Note: the PDK is modified. The flow below ran on IHP SG13G2 with a modified .lib file, in which the cells' delays, pin capacitances and power were randomly rescaled. The results are therefore not those of the original IHP SG13G2. The other PDK files (.lef, .gds, wire RC) are unchanged.

### src/rtl/ula_arbiter.sv
// ---------------------------------------------------------------------------
// ula_arbiter
// Shares one ULA between two requesters (port 0: execute stage, port 1:
// address/branch unit). A request sampled in IDLE is granted round-robin,
// its operands/opcode are registered onto the ULA inputs and acked. One
// cycle later the ULA result is captured and returned tagged with the
// owner's ID. At most one operation every two cycles.
//
// Ports:
//   clock, reset          rising-edge clock, synchronous active-low reset
//   req0/a0/b0/op0/ack0   requester 0 request, operands, opcode, accept pulse
//   req1/a1/b1/op1/ack1   requester 1 request, operands, opcode, accept pulse
//   ula_a/ula_b/ula_opcode registered operands and opcode driven to the ULA
//   ula_out/ula_flag      combinational ULA result and flag
//   res_valid             one-cycle pulse, result fields valid
//   res_data/res_flag     captured ULA result and flag
//   res_id                requester that owns the result
//   busy                  high while an operation occupies the ULA
// ---------------------------------------------------------------------------
module ula_arbiter #(
    parameter int WIDTH = 32,
    parameter int OPW   = 5
) (
    input  logic             clock,
    input  logic             reset,
    input  logic             req0,
    input  logic [WIDTH-1:0] a0,
    input  logic [WIDTH-1:0] b0,
    input  logic [OPW-1:0]   op0,
    output logic             ack0,
    input  logic             req1,
    input  logic [WIDTH-1:0] a1,
    input  logic [WIDTH-1:0] b1,
    input  logic [OPW-1:0]   op1,
    output logic             ack1,
    output logic [WIDTH-1:0] ula_a,
    output logic [WIDTH-1:0] ula_b,
    output logic [OPW-1:0]   ula_opcode,
    input  logic [WIDTH-1:0] ula_out,
    input  logic             ula_flag,
    output logic             res_valid,
    output logic [WIDTH-1:0] res_data,
    output logic             res_flag,
    output logic             res_id,
    output logic             busy
);

    typedef enum logic {IDLE, EXEC} state_t;

    state_t           state_q;
    logic             ptr_q;       // requester that wins the next tie
    logic             gid_q;       // owner of the operation in flight
    logic [WIDTH-1:0] ula_a_q;
    logic [WIDTH-1:0] ula_b_q;
    logic [OPW-1:0]   ula_op_q;
    logic             ack0_q;
    logic             ack1_q;
    logic             res_valid_q;
    logic [WIDTH-1:0] res_data_q;
    logic             res_flag_q;
    logic             res_id_q;
    logic             busy_q;

    logic             any_req;
    logic             grant_d;     // winner if requests are sampled this edge

    // A lone request wins outright; a tie goes to the pointer.
    always_comb begin
        any_req = req0 | req1;
        if (req0 && req1) begin
            grant_d = ptr_q;
        end else begin
            grant_d = req1;
        end
    end

    always_ff @(posedge clock) begin
        if (!reset) begin
            state_q     <= IDLE;
            ptr_q       <= 1'b0;
            gid_q       <= 1'b0;
            ula_a_q     <= '0;
            ula_b_q     <= '0;
            ula_op_q    <= '0;
            ack0_q      <= 1'b0;
            ack1_q      <= 1'b0;
            res_valid_q <= 1'b0;
            res_data_q  <= '0;
            res_flag_q  <= 1'b0;
            res_id_q    <= 1'b0;
            busy_q      <= 1'b0;
        end else begin
            case (state_q)
                IDLE: begin
                    ack0_q      <= 1'b0;
                    ack1_q      <= 1'b0;
                    res_valid_q <= 1'b0;
                    if (any_req) begin
                        ula_a_q  <= grant_d ? a1  : a0;
                        ula_b_q  <= grant_d ? b1  : b0;
                        ula_op_q <= grant_d ? op1 : op0;
                        ack0_q   <= ~grant_d;
                        ack1_q   <= grant_d;
                        busy_q   <= 1'b1;
                        gid_q    <= grant_d;
                        ptr_q    <= ~grant_d;
                        state_q  <= EXEC;
                    end
                end
                EXEC: begin
                    // ULA inputs were registered last edge, so its output is
                    // settled now; requests are deliberately ignored here.
                    res_data_q  <= ula_out;
                    res_flag_q  <= ula_flag;
                    res_id_q    <= gid_q;
                    res_valid_q <= 1'b1;
                    ack0_q      <= 1'b0;
                    ack1_q      <= 1'b0;
                    busy_q      <= 1'b0;
                    state_q     <= IDLE;
                end
                default: begin
                    state_q <= IDLE;
                end
            endcase
        end
    end

    assign ack0       = ack0_q;
    assign ack1       = ack1_q;
    assign ula_a      = ula_a_q;
    assign ula_b      = ula_b_q;
    assign ula_opcode = ula_op_q;
    assign res_valid  = res_valid_q;
    assign res_data   = res_data_q;
    assign res_flag   = res_flag_q;
    assign res_id     = res_id_q;
    assign busy       = busy_q;

endmodule

### config.mk
export PLATFORM = ihp-sg13g2
export DESIGN_NAME = ula_arbiter
export DESIGN_NICKNAME = d
export VERILOG_FILES = /design/src/rtl/ula_arbiter.sv
export SDC_FILE = /design/constraint.sdc
export NUM_CORES = 1
export LEC_CHECK = 0
export BUFFER_PORTS_ARGS = -buffer_cell sg13g2_buf_2
export CORE_ASPECT_RATIO = 0.6
export CORE_UTILIZATION = 43
export CTS_BUF_LIST = sg13g2_buf_8
export CTS_CLUSTER_DIAMETER = 30
export DETAILED_ROUTE_END_ITERATION = 12
export LIB_FILES = /design/modified/sg13g2_stdcell_typ_1p20V_25C.lib
export MAX_ROUTING_LAYER = Metal4
export PLACE_DENSITY = 0.83
export SLEW_MARGIN = 20
export SYNTH_ARGS = -nofsm -noshare
export SYNTH_HDL_FRONTEND = slang
export SYNTH_SLANG_ARGS = --single-unit
### constraint.sdc
create_clock -name clock -period 1.85 [get_ports clock]
set_input_delay 0.185 -clock clock [delete_from_list [all_inputs] [get_ports clock]]
set_output_delay 0.185 -clock clock [all_outputs]
set_load 0.03 [all_outputs]
### ihp-sg13g2_excerpts/config.mk
# From ihp-sg13g2/config.mk (excerpt)
# A value set with ?= is a default, which the design's own settings replace.
export DONT_USE_CELLS += \
sg13g2_lgcp_1 \
sg13g2_sighold \
sg13g2_slgcp_1 \
sg13g2_dfrbp_2
export IO_PLACER_V ?= Metal2
export IO_PLACER_H ?= Metal3
export CORE_MARGIN ?= 17.5
export PLACE_DENSITY ?= 0.65
export MIN_ROUTING_LAYER    ?= Metal2
export MAX_ROUTING_LAYER    ?= Metal5
### ihp-sg13g2_excerpts/tech.lef
# From ihp-sg13g2/lef/sg13g2_tech.lef (excerpt)
LAYER Metal1
  TYPE ROUTING ;
  DIRECTION HORIZONTAL ;
  PITCH 0.42 ;
  WIDTH 0.16 ;
END Metal1
LAYER Metal2
  TYPE ROUTING ;
  DIRECTION VERTICAL ;
  PITCH 0.48 ;
  WIDTH 0.20 ;
END Metal2
LAYER Metal3
  TYPE ROUTING ;
  DIRECTION HORIZONTAL ;
  PITCH 0.42 ;
  WIDTH 0.20 ;
END Metal3
LAYER Metal4
  TYPE ROUTING ;
  DIRECTION VERTICAL ;
  PITCH 0.48 ;
  WIDTH 0.20 ;
END Metal4
LAYER Metal5
  TYPE ROUTING ;
  DIRECTION HORIZONTAL ;
  PITCH 0.42 ;
  WIDTH 0.20 ;
END Metal5
# From ihp-sg13g2/lef/sg13g2_stdcell.lef (excerpt)
SITE CoreSite
  CLASS CORE ;
  SIZE 0.48 BY 3.78 ;
END CoreSite
### ihp-sg13g2_excerpts/setRC.tcl
# From ihp-sg13g2/setRC.tcl (excerpt)
# Resistance in kohm and capacitance in pF, per um of wire. Final timing uses extracted values instead.
set_layer_rc -layer Metal2 -resistance 2.53519E-03 -capacitance 1.69121E-04
set_layer_rc -layer Metal3 -resistance 1.54329E-03 -capacitance 1.82832E-04
set_layer_rc -layer Metal4 -resistance 6.31424E-04 -capacitance 1.66454E-04
set_layer_rc -layer Metal5 -resistance 6.84051E-04 -capacitance 8.57431E-05
set_wire_rc -signal -resistance 2.07259E-03 -capacitance 1.73072E-04
set_wire_rc -clock -resistance 2.48603E-03 -capacitance 1.44812E-04
### ihp-sg13g2_excerpts/modified/cells.lib
/* modified .lib: these are not the original PDK's values */
/* Excerpt of the modified library that the flow read. Cells: for some kinds of gate, the type with
   the most instances after synthesis of run 1. Some cells of the worst setup path after synthesis
   of run 1 are included. Delay tables are given for some arcs of that path, cut to the rows and
   columns near its slews and loads. Of an arc's conditions, only those that set its delay on the
   path are kept. The other tables are samples, cut to their first index points. Everything else is
   left out. */
/* /design/modified/sg13g2_stdcell_typ_1p20V_25C.lib (modified) */
library (sg13g2_stdcell_typ_1p20V_25C) {
  delay_model : table_lookup;
  capacitive_load_unit (1,pf);
  leakage_power_unit : "1pW";
  time_unit : "1ns";
  voltage_unit : "1V";
  nom_voltage : 1.2;
  power_lut_template (POWER_7x7ds1) {
    variable_1 : input_transition_time;
    variable_2 : total_output_net_capacitance;
  }
  lu_table_template (TIMING_DELAY_7x7ds1) {
    variable_1 : input_net_transition;
    variable_2 : total_output_net_capacitance;
  }
  power_lut_template (passive_POWER_7x1ds1) {
    variable_1 : input_transition_time;
  }
  cell (sg13g2_a22oi_1) {
    area : 10.8486;
    cell_leakage_power : 74.9871;
    pin (Y) {
      direction : "output";
      function : "!((A1*A2)+(B1*B2))";
      timing () {
        related_pin : "A1";
        timing_sense : negative_unate;
        timing_type : combinational;
        cell_rise (TIMING_DELAY_7x7ds1) {
          index_1 ("0.0186, 0.0966");
          index_2 ("0.001, 0.0234");
          values ( \
            "0.0848982, 0.291314", \
            "0.128784, 0.343604" \
          );
        }
      }
      internal_power () {
        related_pin : "B2";
        rise_power (POWER_7x7ds1) {
          index_1 ("0.0186, 0.0966, 0.174");
          index_2 ("0.001, 0.0234");
          values ( \
            "0.00200005, 0.00218891", \
            "0.00179538, 0.00201414", \
            "0.00183588, 0.00199914" \
          );
        }
      }
    }
    pin (A1) {
      direction : "input";
      capacitance : 0.00400366;
    }
    pin (A2) {
      direction : "input";
      capacitance : 0.00399344;
    }
    pin (B1) {
      direction : "input";
      capacitance : 0.00391885;
    }
    pin (B2) {
      direction : "input";
      capacitance : 0.00388985;
    }
  }
  cell (sg13g2_and2_1) {
    area : 9.072;
    cell_leakage_power : 75.6855;
    pin (X) {
      direction : "output";
      function : "(A*B)";
      timing () {
        related_pin : "B";
        timing_sense : positive_unate;
        timing_type : combinational;
        cell_fall (TIMING_DELAY_7x7ds1) {
          index_1 ("0.0186, 0.0966");
          index_2 ("0.001, 0.0234");
          values ( \
            "0.0921672, 0.176948", \
            "0.146049, 0.232525" \
          );
        }
      }
    }
    pin (A) {
      direction : "input";
      capacitance : 0.00333075;
    }
    pin (B) {
      direction : "input";
      capacitance : 0.00332232;
    }
  }
  cell (sg13g2_buf_4) {
    area : 14.5152;
    pin (X) {
      direction : "output";
      function : "A";
      timing () {
        related_pin : "A";
        timing_sense : positive_unate;
        timing_type : combinational;
        cell_rise (TIMING_DELAY_7x7ds1) {
          index_1 ("0.0186, 0.0966");
          index_2 ("0.001, 0.0936");
          values ( \
            "0.0843266, 0.174302", \
            "0.133949, 0.225331" \
          );
        }
      }
    }
    pin (A) {
      direction : "input";
      capacitance : 0.00336896;
    }
  }
  cell (sg13g2_buf_8) {
    area : 23.5872;
    cell_leakage_power : 450.249;
    pin (X) {
      direction : "output";
      function : "A";
      timing () {
        related_pin : "A";
        timing_sense : positive_unate;
        timing_type : combinational;
        cell_rise (TIMING_DELAY_7x7ds1) {
          index_1 ("0.0186, 0.0966, 0.174");
          index_2 ("0.001, 0.1872");
          values ( \
            "0.0664858, 0.153166", \
            "0.111477, 0.199557", \
            "0.140748, 0.231165" \
          );
        }
      }
    }
    pin (A) {
      direction : "input";
      capacitance : 0.00779486;
    }
  }
  cell (sg13g2_dfrbpq_1) {
    area : 48.9888;
    cell_leakage_power : 331.835;
    pin (Q) {
      direction : "output";
      function : "IQ";
      timing () {
        related_pin : "CLK";
        timing_sense : non_unate;
        timing_type : rising_edge;
        cell_rise (TIMING_DELAY_7x7ds1) {
          index_1 ("0.0186, 0.0966");
          index_2 ("0.001, 0.0234, 0.039");
          values ( \
            "0.179759, 0.254789, 0.304603", \
            "0.222965, 0.298657, 0.348604" \
          );
        }
      }
    }
    pin (CLK) {
      direction : "input";
      capacitance : 0.00276968;
      internal_power () {
        rise_power (passive_POWER_7x1ds1) {
          index_1 ("0.0186, 0.0966, 0.174");
          values ( \
            "0.00706995, 0.00682272, 0.00683962" \
          );
        }
      }
    }
    pin (D) {
      direction : "input";
      capacitance : 0.00141962;
    }
    pin (RESET_B) {
      direction : "input";
      capacitance : 0.00508666;
    }
    ff (IQ,IQN) {
      clear : "RESET_B'";
      clocked_on : "CLK";
      next_state : "D";
    }
  }
  cell (sg13g2_inv_1) {
    area : 5.4432;
    cell_leakage_power : 47.8824;
    pin (Y) {
      direction : "output";
      function : "!(A)";
      timing () {
        related_pin : "A";
        timing_sense : negative_unate;
        timing_type : combinational;
        cell_rise (TIMING_DELAY_7x7ds1) {
          index_1 ("0.0186, 0.0966, 0.174");
          index_2 ("0.001, 0.0234");
          values ( \
            "0.0242663, 0.100178", \
            "0.0470034, 0.150307", \
            "0.058362, 0.190015" \
          );
        }
      }
    }
    pin (A) {
      direction : "input";
      capacitance : 0.00243733;
    }
  }
  cell (sg13g2_mux2_1) {
    area : 18.144;
    cell_leakage_power : 219.242;
    pin (X) {
      direction : "output";
      function : "(!S*A0)+(S*A1)";
      timing () {
        related_pin : "S";
        timing_sense : negative_unate;
        timing_type : combinational;
        when : "(A0 * !A1)";
        cell_fall (TIMING_DELAY_7x7ds1) {
          index_1 ("0.0186, 0.0966, 0.174");
          index_2 ("0.001, 0.0234, 0.039");
          values ( \
            "0.274442, 0.405274, 0.476806", \
            "0.340544, 0.471234, 0.543007", \
            "0.382667, 0.513123, 0.585191" \
          );
        }
      }
    }
    pin (A0) {
      direction : "input";
      capacitance : 0.00342008;
    }
    pin (A1) {
      direction : "input";
      capacitance : 0.00354807;
    }
    pin (S) {
      direction : "input";
      capacitance : 0.00621188;
    }
  }
  cell (sg13g2_nand2b_1) {
    area : 9.072;
    cell_leakage_power : 128.618;
    pin (Y) {
      direction : "output";
      function : "!(!A_N*B)";
      timing () {
        related_pin : "A_N";
        timing_sense : positive_unate;
        timing_type : combinational;
        cell_rise (TIMING_DELAY_7x7ds1) {
          index_1 ("0.0186, 0.0966");
          index_2 ("0.001, 0.0234, 0.039");
          values ( \
            "0.0802184, 0.181047, 0.248069", \
            "0.131579, 0.233287, 0.300597" \
          );
        }
      }
    }
    pin (A_N) {
      direction : "input";
      capacitance : 0.00235429;
    }
    pin (B) {
      direction : "input";
      capacitance : 0.00317664;
    }
  }
  cell (sg13g2_nor2_1) {
    area : 7.2576;
    cell_leakage_power : 70.485;
    pin (Y) {
      direction : "output";
      function : "!(A+B)";
      timing () {
        related_pin : "A";
        timing_sense : negative_unate;
        timing_type : combinational;
        cell_rise (TIMING_DELAY_7x7ds1) {
          index_1 ("0.0186, 0.0966, 0.174");
          index_2 ("0.001, 0.0234");
          values ( \
            "0.0545323, 0.224792", \
            "0.0852938, 0.265252", \
            "0.102008, 0.300555" \
          );
        }
      }
    }
    pin (A) {
      direction : "input";
      capacitance : 0.00386166;
    }
    pin (B) {
      direction : "input";
      capacitance : 0.00370721;
    }
  }
  cell (sg13g2_o21ai_1) {
    area : 9.072;
    cell_leakage_power : 101.312;
    pin (Y) {
      direction : "output";
      function : "!((A1+A2)*B1)";
      timing () {
        related_pin : "A1";
        timing_sense : negative_unate;
        timing_type : combinational;
        cell_rise (TIMING_DELAY_7x7ds1) {
          index_1 ("0.0186, 0.0966");
          index_2 ("0.001, 0.0234, 0.039");
          values ( \
            "0.121652, 0.407001, 0.602391", \
            "0.173534, 0.465978, 0.661883" \
          );
        }
      }
      internal_power () {
        related_pin : "B1";
        rise_power (POWER_7x7ds1) {
          index_1 ("0.0186, 0.0966, 0.174");
          index_2 ("0.001, 0.0234, 0.039");
          values ( \
            "0.000880331, 0.00114729, 0.00114333", \
            "0.000800608, 0.0010246, 0.00104486", \
            "0.000877684, 0.000949406, 0.00102029" \
          );
        }
      }
    }
    pin (A1) {
      direction : "input";
      capacitance : 0.00404586;
    }
    pin (A2) {
      direction : "input";
      capacitance : 0.00400872;
    }
    pin (B1) {
      direction : "input";
      capacitance : 0.00385156;
    }
  }
  cell (sg13g2_tiehi) {
    area : 7.2576;
    cell_leakage_power : 49.9368;
    pin (L_HI) {
      direction : "output";
      function : "1";
    }
  }
}
The following results are with the modified .lib, not the original.
Use of the excerpt's cells after synthesis of run 1:

Cells by type
* dfrbpq_1: count 110, total area 5388.8 µm²
* o21ai_1: count 70, total area 635.0 µm²
* inv_1: count 70, total area 381.0 µm²
* a22oi_1: count 69, total area 748.6 µm²
* and2_1: count 35, total area 317.5 µm²
* mux2_1: count 34, total area 616.9 µm²
* buf_8: count 11, total area 259.5 µm²
* buf_4: count 4, total area 58.1 µm²
* nand2b_1: count 2, total area 18.1 µm²
* nor2_1: count 2, total area 14.5 µm²
* tiehi: count 1, total area 7.3 µm²
* other types (10): count 26, total area 500.8 µm²
* total: count 434, total area 8946.0 µm²

Slew, load and delay along the worst setup path after synthesis of run 1:

Ideal clock, no wire load.

* path kind: register to register
* launch clock arrival: 0.0000 ns

Arcs
* dfrbpq_1: timing arc CLK -> Q, edges rise -> rise, slew at the input 0.0000 ns, load 0.0195 pF, arc delay 0.2312 ns, output arrival 0.2312 ns
* buf_8: timing arc A -> X, edges rise -> rise, slew at the input 0.1013 ns, load 0.0544 pF, arc delay 0.1386 ns, output arrival 0.3698 ns
* buf_4: timing arc A -> X, edges rise -> rise, slew at the input 0.0516 ns, load 0.0627 pF, arc delay 0.1656 ns, output arrival 0.5355 ns
* mux2_1: timing arc S -> X, edges rise -> fall, slew at the input 0.0932 ns, load 0.0032 pF, arc delay 0.3508 ns, output arrival 0.8862 ns
* and2_1: timing arc B -> X, edges fall -> fall, slew at the input 0.0767 ns, load 0.0014 pF, arc delay 0.1339 ns, output arrival 1.0202 ns

* data arrival time: 1.0202 ns
* data required time: 1.7104 ns
* path slack: 0.6902 ns

The following results are with the modified .lib, not the original.
==> metrics.md, run 1 <==
| Metric | Value |
|---|---|
| Port Buffers | between 200 and 300 |
| RSZ-0062 raised after global routing | false |
| First-pass GRT wire length | ~33000 um |
| Fin. Hold Viols | 0 |
| Final Cell Area | 0.0124 sq mm |
| Final ANT Viol Nets | 0 |
| Maximum Capacitance Violations | 0 |
| WP buf/inv | 2 |
| Pwr dens | a little over 300 mW/mm^2 |
| Final Cycle Share | a little under 90% |
| Hold Crit Class | in -> reg |
| Maximum VDD drop | approximately 3700 uV |
| Slew HR | ~88% |
| Vias in the first global route | ~4600 |
| Fillcell total | 1058 |
| Metal4 Routed Length | 280 um |
| H-tree depth | 4 |
| Synthesized area per cell | 20.6 sq um |
| Setup Skew | 2.50 ps |
| Largest cells by area after synthesis | dfrbpq_1 (60%), a22oi_1 (8.4%), o21ai_1 (7.1%), mux2_1 (6.9%), inv_1 (4.3%) |
| Initial antenna violation count | 0 |
| Share of layout cells above drive strength 1 | a little over a third |
| Critical-path top delay cell | mux2_1 |
| Static leakage | ~460 nW |
| Synth warn | 1 |
| Max-fanout violation count | 1 |
| TritonCTS Sinks | 110 |
| Clk Latency, worst-skew pair | ~270 ps |
| Die area | approximately 0.032 sq mm |
| Max Freq | between 600 and 700 MHz |
| Sum Neg Setup Slack | 0 ps |
| Clock Pin Slew Worst Setup and Hold Paths | roughly 40 ps |
| WP data required | a little under 2000 ps |
| Seq/Total Area, Yosys | between 60% and 70% |
| # DRC | 0 |
| Rows | 29 |
| Area of the mapped netlist | around 0.009 sq mm |
| Vias per cell | 4.87 |
| Largest family of logic cells by synthesized area | compound AO/OA/AOI/OAI gates |
| GRT overflow | 0 |
| Slew Limit Fails | 0 |
| Tmin final | ~1600 ps |
| Final antenna diode count | 0 |
| Largest net degree at the start of global routing | 17 |
| Crit path cell chain | buf_1 -> buf_1 -> mux2_1 -> and2_1 |
| DIE WIDTH | around 220 um |
| TAP cells | 0 |
| Clock tree buffer depth | 2 |
| Aggregate global-route resource usage | about an eighth |
| Postcts setup bufs | 0 |
| Area grow syn2layout | 39.1% |
| Largest stage delay, worst path | around 470 ps |
| I/O pins | approximately 280 |
| Nets | roughly 1000 |
| Worst setup EP type | register |
| Wirelength per Cell | ~26 um |
| Critical path peak fanout | 8 |
| Num CTS Buffers | 17 |
| Multi-input logic area | about 0.0025 sq mm |
| Metal2 wire length | between 10000 and 15000 um |
| # setup viols final | 0 |
| Drt total wl | approximately 23000 um |
| Most frequent cells in the layout | buf_2 (287), dfrbpq_1 (110), tiehi (110), inv_1 (72), o21ai_1 (70) |
| Clock Root Buffer | buf_8 |
| Initial DRT Pass Iterations | 4 |
| Critical path class | reg -> reg |
| Dpl hpwl | a little under 20000 um |
| Failing checks | max-fanout violations |
| CP dominant cell by count | buf_1 |
| Post-synthesis compound-gate area fraction | roughly 16% |
| Crit-path leading delay family | buffers and inverters |
| Area leader, netlist | dfrbpq_1 |
| Commonest non-fill, non-tap cell in the layout | buf_2 |
| Worst EP arrival | about 1800 ps |
| CTS tree | built |
| Post-CTS sizing | 0 |
| Core ar. | between 0.02 and 0.025 sq mm |
| # hold bufs at CTS | 0 |
| Post-synthesis simple-gate area fraction | about 4.6% |
| FF+latch area | roughly 0.0054 sq mm |
| Synth Instances | around 430 |
| Starting Density | a little over two fifths |
| GPL Wtd Cong | 0.746 |
| Status | complete, but fails checks |
| Routed vias | 4225 |
| Die H | approximately 150 um |
| Post-synthesis mux area share | around 7% |
| Top cell type's share of synthesized area | approximately 60% |
| Flops & latches, synth | 110 |
| Placement Cell Area | 0.0120 sq mm |
| WL Metal3 | 11000 um |
| Initial drt markers | 235 |
| CP Launch Type | register |
| XOR/XNOR share of the synthesized area | 0% |
| Worst Tran Pin Value | 303 ps |
| Netlist cell types | 21 |
-- final timing paths --
| check | start | endpoint | slack, ps | depth (start not counted) |
|---|---|---|---|---|
| worst min register to register | busy | busy | 380 | 2 |
| worst max register to register | state_q | res_data[6] | 210 | 4 |
| worst max-delay path | state_q | res_data[6] | 210 | 4 |
| worst min-delay path | reset | res_data[16] | 200 | 2 |
-- worst register-to-register path, stage by stage (launching register included) --
cell and delay [ps]:
dfrbpq_1 250, buf_1 280, buf_1 350, mux2_1 470
and2_1 160
-- synth_stat cells --
| cell | instances |
|---|---|
| a21o_1 | 2 |
| a21oi_1 | 1 |
| a22oi_1 | 69 |
| and2_1 | 35 |
| and3_1 | 2 |
| buf_1 | 4 |
| buf_16 | 7 |
| buf_2 | 6 |
| buf_4 | 4 |
| buf_8 | 11 |
| dfrbpq_1 | 110 |
| inv_1 | 70 |
| mux2_1 | 34 |
| nand2_1 | 1 |
| nand2b_1 | 2 |
| nor2_1 | 2 |
| nor2_2 | 1 |
| nor2b_1 | 1 |
| nor2b_2 | 1 |
| o21ai_1 | 70 |
| tiehi | 1 |
-- metrics by stage --
stage	hold slack (ps)	instances	util (%)	setup WS, ps	total power [mW]
2_1_floorplan	356	543	-	690	2.68
3_3_place_gp	356	848	59.1	235	2.90
3_5_place_dp	374	848	59.1	159	2.92
4_1_cts	180	867	61.1	203	3.82
5_1_grt	176	867	61.1	135	3.97
6_report	200	867	61.1	209	3.78
-- power breakdown --
| part | total (mW) | switching [mW] | internal, mW |
|---|---|---|---|
| logic | 0.643 | 0.462 | 0.180 |
| clock network | 0.880 | 0.529 | 0.351 |
| registers | 2.26 | 0.0597 | 2.20 |
| total | 3.78 | 1.05 | 2.73 |
-- sequential cells by signal, summed over array words and instances (netlist names), 5 cells and up --
signal,count
res_data,32
ula_a,32
ula_opcode,5
ula_b,32
-- per-layer routing --
| metal | global-route usage, % | part of all wire [%] |
|---|---|---|
| Metal4 | 0 | 1.2 |
| Metal2 | 20.8 | 51 |
| Metal5 | - | 0 |
| Metal3 | 15.7 | 48 |
-- kinds of logic (layout without fill, tap and decap cells) --
logic type | count (synthesis) | in the layout
flip-flops | 110 | 110
AND/OR/NAND/NOR | 45 | 45
multiplexers | 34 | 34
AO/OA/AOI/OAI | 142 | 142
other | 1 | 110
buffers and inverters | 102 | 426
-- cell type report --
cell class	instances	share of cell area [%]
flip-flops and latches	110	43.3
clock buffers	17	3.22
tie cells	110	6.41
multi-input cells	221	19.7
inverters	70	3.06
repair buffers	337	24.2
clock inverters	2	0.0875
No activity file was read; power rests on OpenSTA's default activity.
==> inputs of run 2 (changes only) <==
Settings changed: PLACE_DENSITY 0.83 to 0.75.
Clock period 1.85 ns to 1.97 ns, I/O delays scaled along.
The following results are with the modified .lib, not the original.
==> run 2 against run 1 <==
  * The run still ends with max-fanout violations unresolved
  * Combinational power fell by 5.4%
  * Sequential share of layout area down 0.23 points
  * Setup slack improved by 28 ps
  * Largest cell class unchanged
  * Highest routed layer unchanged
  * Utilization grew 0.33 points
  * Non-clock buffer count down 1
  * Register-to-register slack improved by 30 ps
  * First-iteration DRC count fell by 15%
  * Die area is the same
==> metrics.md, run 2 (synthesis gave the netlist of run 1 again) <==
| Metric | Value |
|---|---|
| Pwr dens | 286 mW/mm^2 |
| Fin. Hold Viols | 0 |
| Slew Limit Fails | 0 |
| Max Freq | 577 MHz |
| Worst Setup EP | ula_b[19] |
| Dpl hpwl | 19700 um |
| Post-CTS sizing | 0 |
| Critical path peak fanout | 8 |
| Commonest non-fill, non-tap cell in the layout | buf_2 |
| Maximum VDD drop | approximately 3600 uV |
| Postcts setup bufs | 0 |
| Clock share of power | between 20% and 30% |
| # setup viols final | 0 |
| Routed vias | about 4300 |
| Clock tree buffer depth | 2 |
| Final Cycle Share | slightly below 90% |
| Clock Pin Slew Worst Setup and Hold Paths | roughly 40 ps |
| Maximum Capacitance Violations | 0 |
| Static leakage | between 400 and 500 nW |
| H-tree depth | 4 |
| Rows | 29 |
| Setup Skew | roughly 4 ps |
| Aggregate global-route resource usage | about 13% |
| Final ANT Viol Nets | 0 |
| Internal | about 2.6 mW |
| Sequential Power Share | about three fifths |
| Crit-path leading delay family | simple AND/OR/NAND/NOR gates |
| WP buf/inv | 2 |
| Fillcell total | 1027 |
| R2r endpoint | ula_b[19] |
| Worst Tran Pin Value | roughly 400 ps |
| Initial antenna violation count | 0 |
| First-pass GRT wire length | 33500 um |
| # hold bufs at CTS | 0 |
| Tmin final | around 1700 ps |
| Drt total wl | ~23000 um |
| R2r setup slk | ~240 ps |
| Psw | between 1 and 1.5 mW |
| Die H | 147 um |
| Crit path cell chain | nor2b_2 -> and3_1 -> buf_8 -> buf_2 -> a22oi_1 -> o21ai_1 |
| Power, Total | between 3 and 4 mW |
| I/O pins | roughly 280 |
| Core ar. | just over 0.02 sq mm |
| Share of layout cells above drive strength 1 | 37.0% |
| Vias per cell | roughly 5.0 |
| Max-fanout violation count | 1 |
| Critical path class | reg -> reg |
| CTS tree | built |
| Util after Layout | slightly above 60% |
| Largest stage delay, worst path | roughly 470 ps |
| Reg2Reg Launch Point | state_q |
| Nets | between 1000 and 1500 |
| Num CTS Buffers | 17 |
| GRT overflow | 0 |
| Initial drt markers | 200 |
| Status | complete, but fails checks |
| Clock Root Buffer | buf_8 |
| RSZ-0062 raised after global routing | false |
| Worst Reg-to-Reg Cells | 6 |
| Most frequent cells in the layout | buf_2 (293), dfrbpq_1 (110), tiehi (110), inv_1 (72), o21ai_1 (70) |
| TritonCTS Sinks | 110 |
| Die area | 0.0325 sq mm |
| CP Launch Type | register |
| Clk Latency, worst-skew pair | roughly 270 ps |
| DIE WIDTH | between 200 and 250 um |
| Critical-path top delay cell | and3_1 |
| GPL Wtd Cong | roughly 0.78 |
| Slew HR | about 84% |
| Comb power frac | ~17% |
| Largest net degree at the start of global routing | 17 |
| CP startpoint | state_q |
| Failing checks | max-fanout violations |
| Area grow syn2layout | 39.9% |
| Worst setup EP type | register |
| WP data required | slightly above 2000 ps |
| Final antenna diode count | 0 |
| Cell depth of the worst setup path | 6 |
| Sum Neg Setup Slack | 0 ps |
| Vias in the first global route | about 4800 |
| Starting Density | approximately 44% |
| Wirelength per Cell | around 27 um |
| Port Buffers | roughly 280 |
| Sw frac | 28.1% |
| Hold Crit Class | in -> reg |
| Worst EP arrival | about 1800 ps |
| Initial DRT Pass Iterations | 4 |
| # DRC | 0 |
| TAP cells | 0 |
==> run 2: metrics by stage <==
step | std cells | cell area (sq um) | setup WS (ps) | hold WS (ps)
after floorplan | 543 | 9740 | 810 | 368
after global placement | 847 | 12100 | 220 | 356
after detailed placement | 847 | 12100 | 147 | 376
after CTS | 866 | 12500 | 198 | 163
after global routing | 866 | 12500 | 70.7 | 164
final | 866 | 12500 | 237 | 182
==> run 2: area by class of cell <==
cell class                      count  area, sq um  area share (%)
Clock buffer                       17          401            3.20
Multi-Input combinational cell    221         2450            19.6
Timing Repair Buffer              336         3080            24.6
Sequential cell                   110         5390            43.1
Inverter                           70          381            3.04
Clock inverter                      2         10.9          0.0870
Tie cell                          110          798            6.38
==> run 2: power by group through the flow <==
stage               clock (mW)  combinational [mW]  sequential [mW]
floorplan                    0               0.230             2.28
finish                   0.844               0.608             2.12
detailed placement           0               0.603             2.15
CTS                      0.872               0.606             2.12
global placement             0               0.590             2.14
global route             0.956               0.661             2.13
==> run 2: how the worst min path moves through the flow <==
stage,from,end,slack [ps],cells past startpoint
finish,reset,res_data[16],180,2
CTS,reset,res_data[16],160,2
detailed placement,busy,busy,380,2
global route,reset,res_data[16],160,2
global placement,busy,busy,360,2
floorplan,req1,state_q,370,2
==> run 2: metal layers <==
layer / GRT usage (%) / vias up / wire (um)
Metal4: 0 / 0 / 202
Metal1: - / 2330 / -
Metal2: 21.7 / 1902 / 12200
Metal3: 15.5 / 56 / 10700
Metal5: - / - / 0
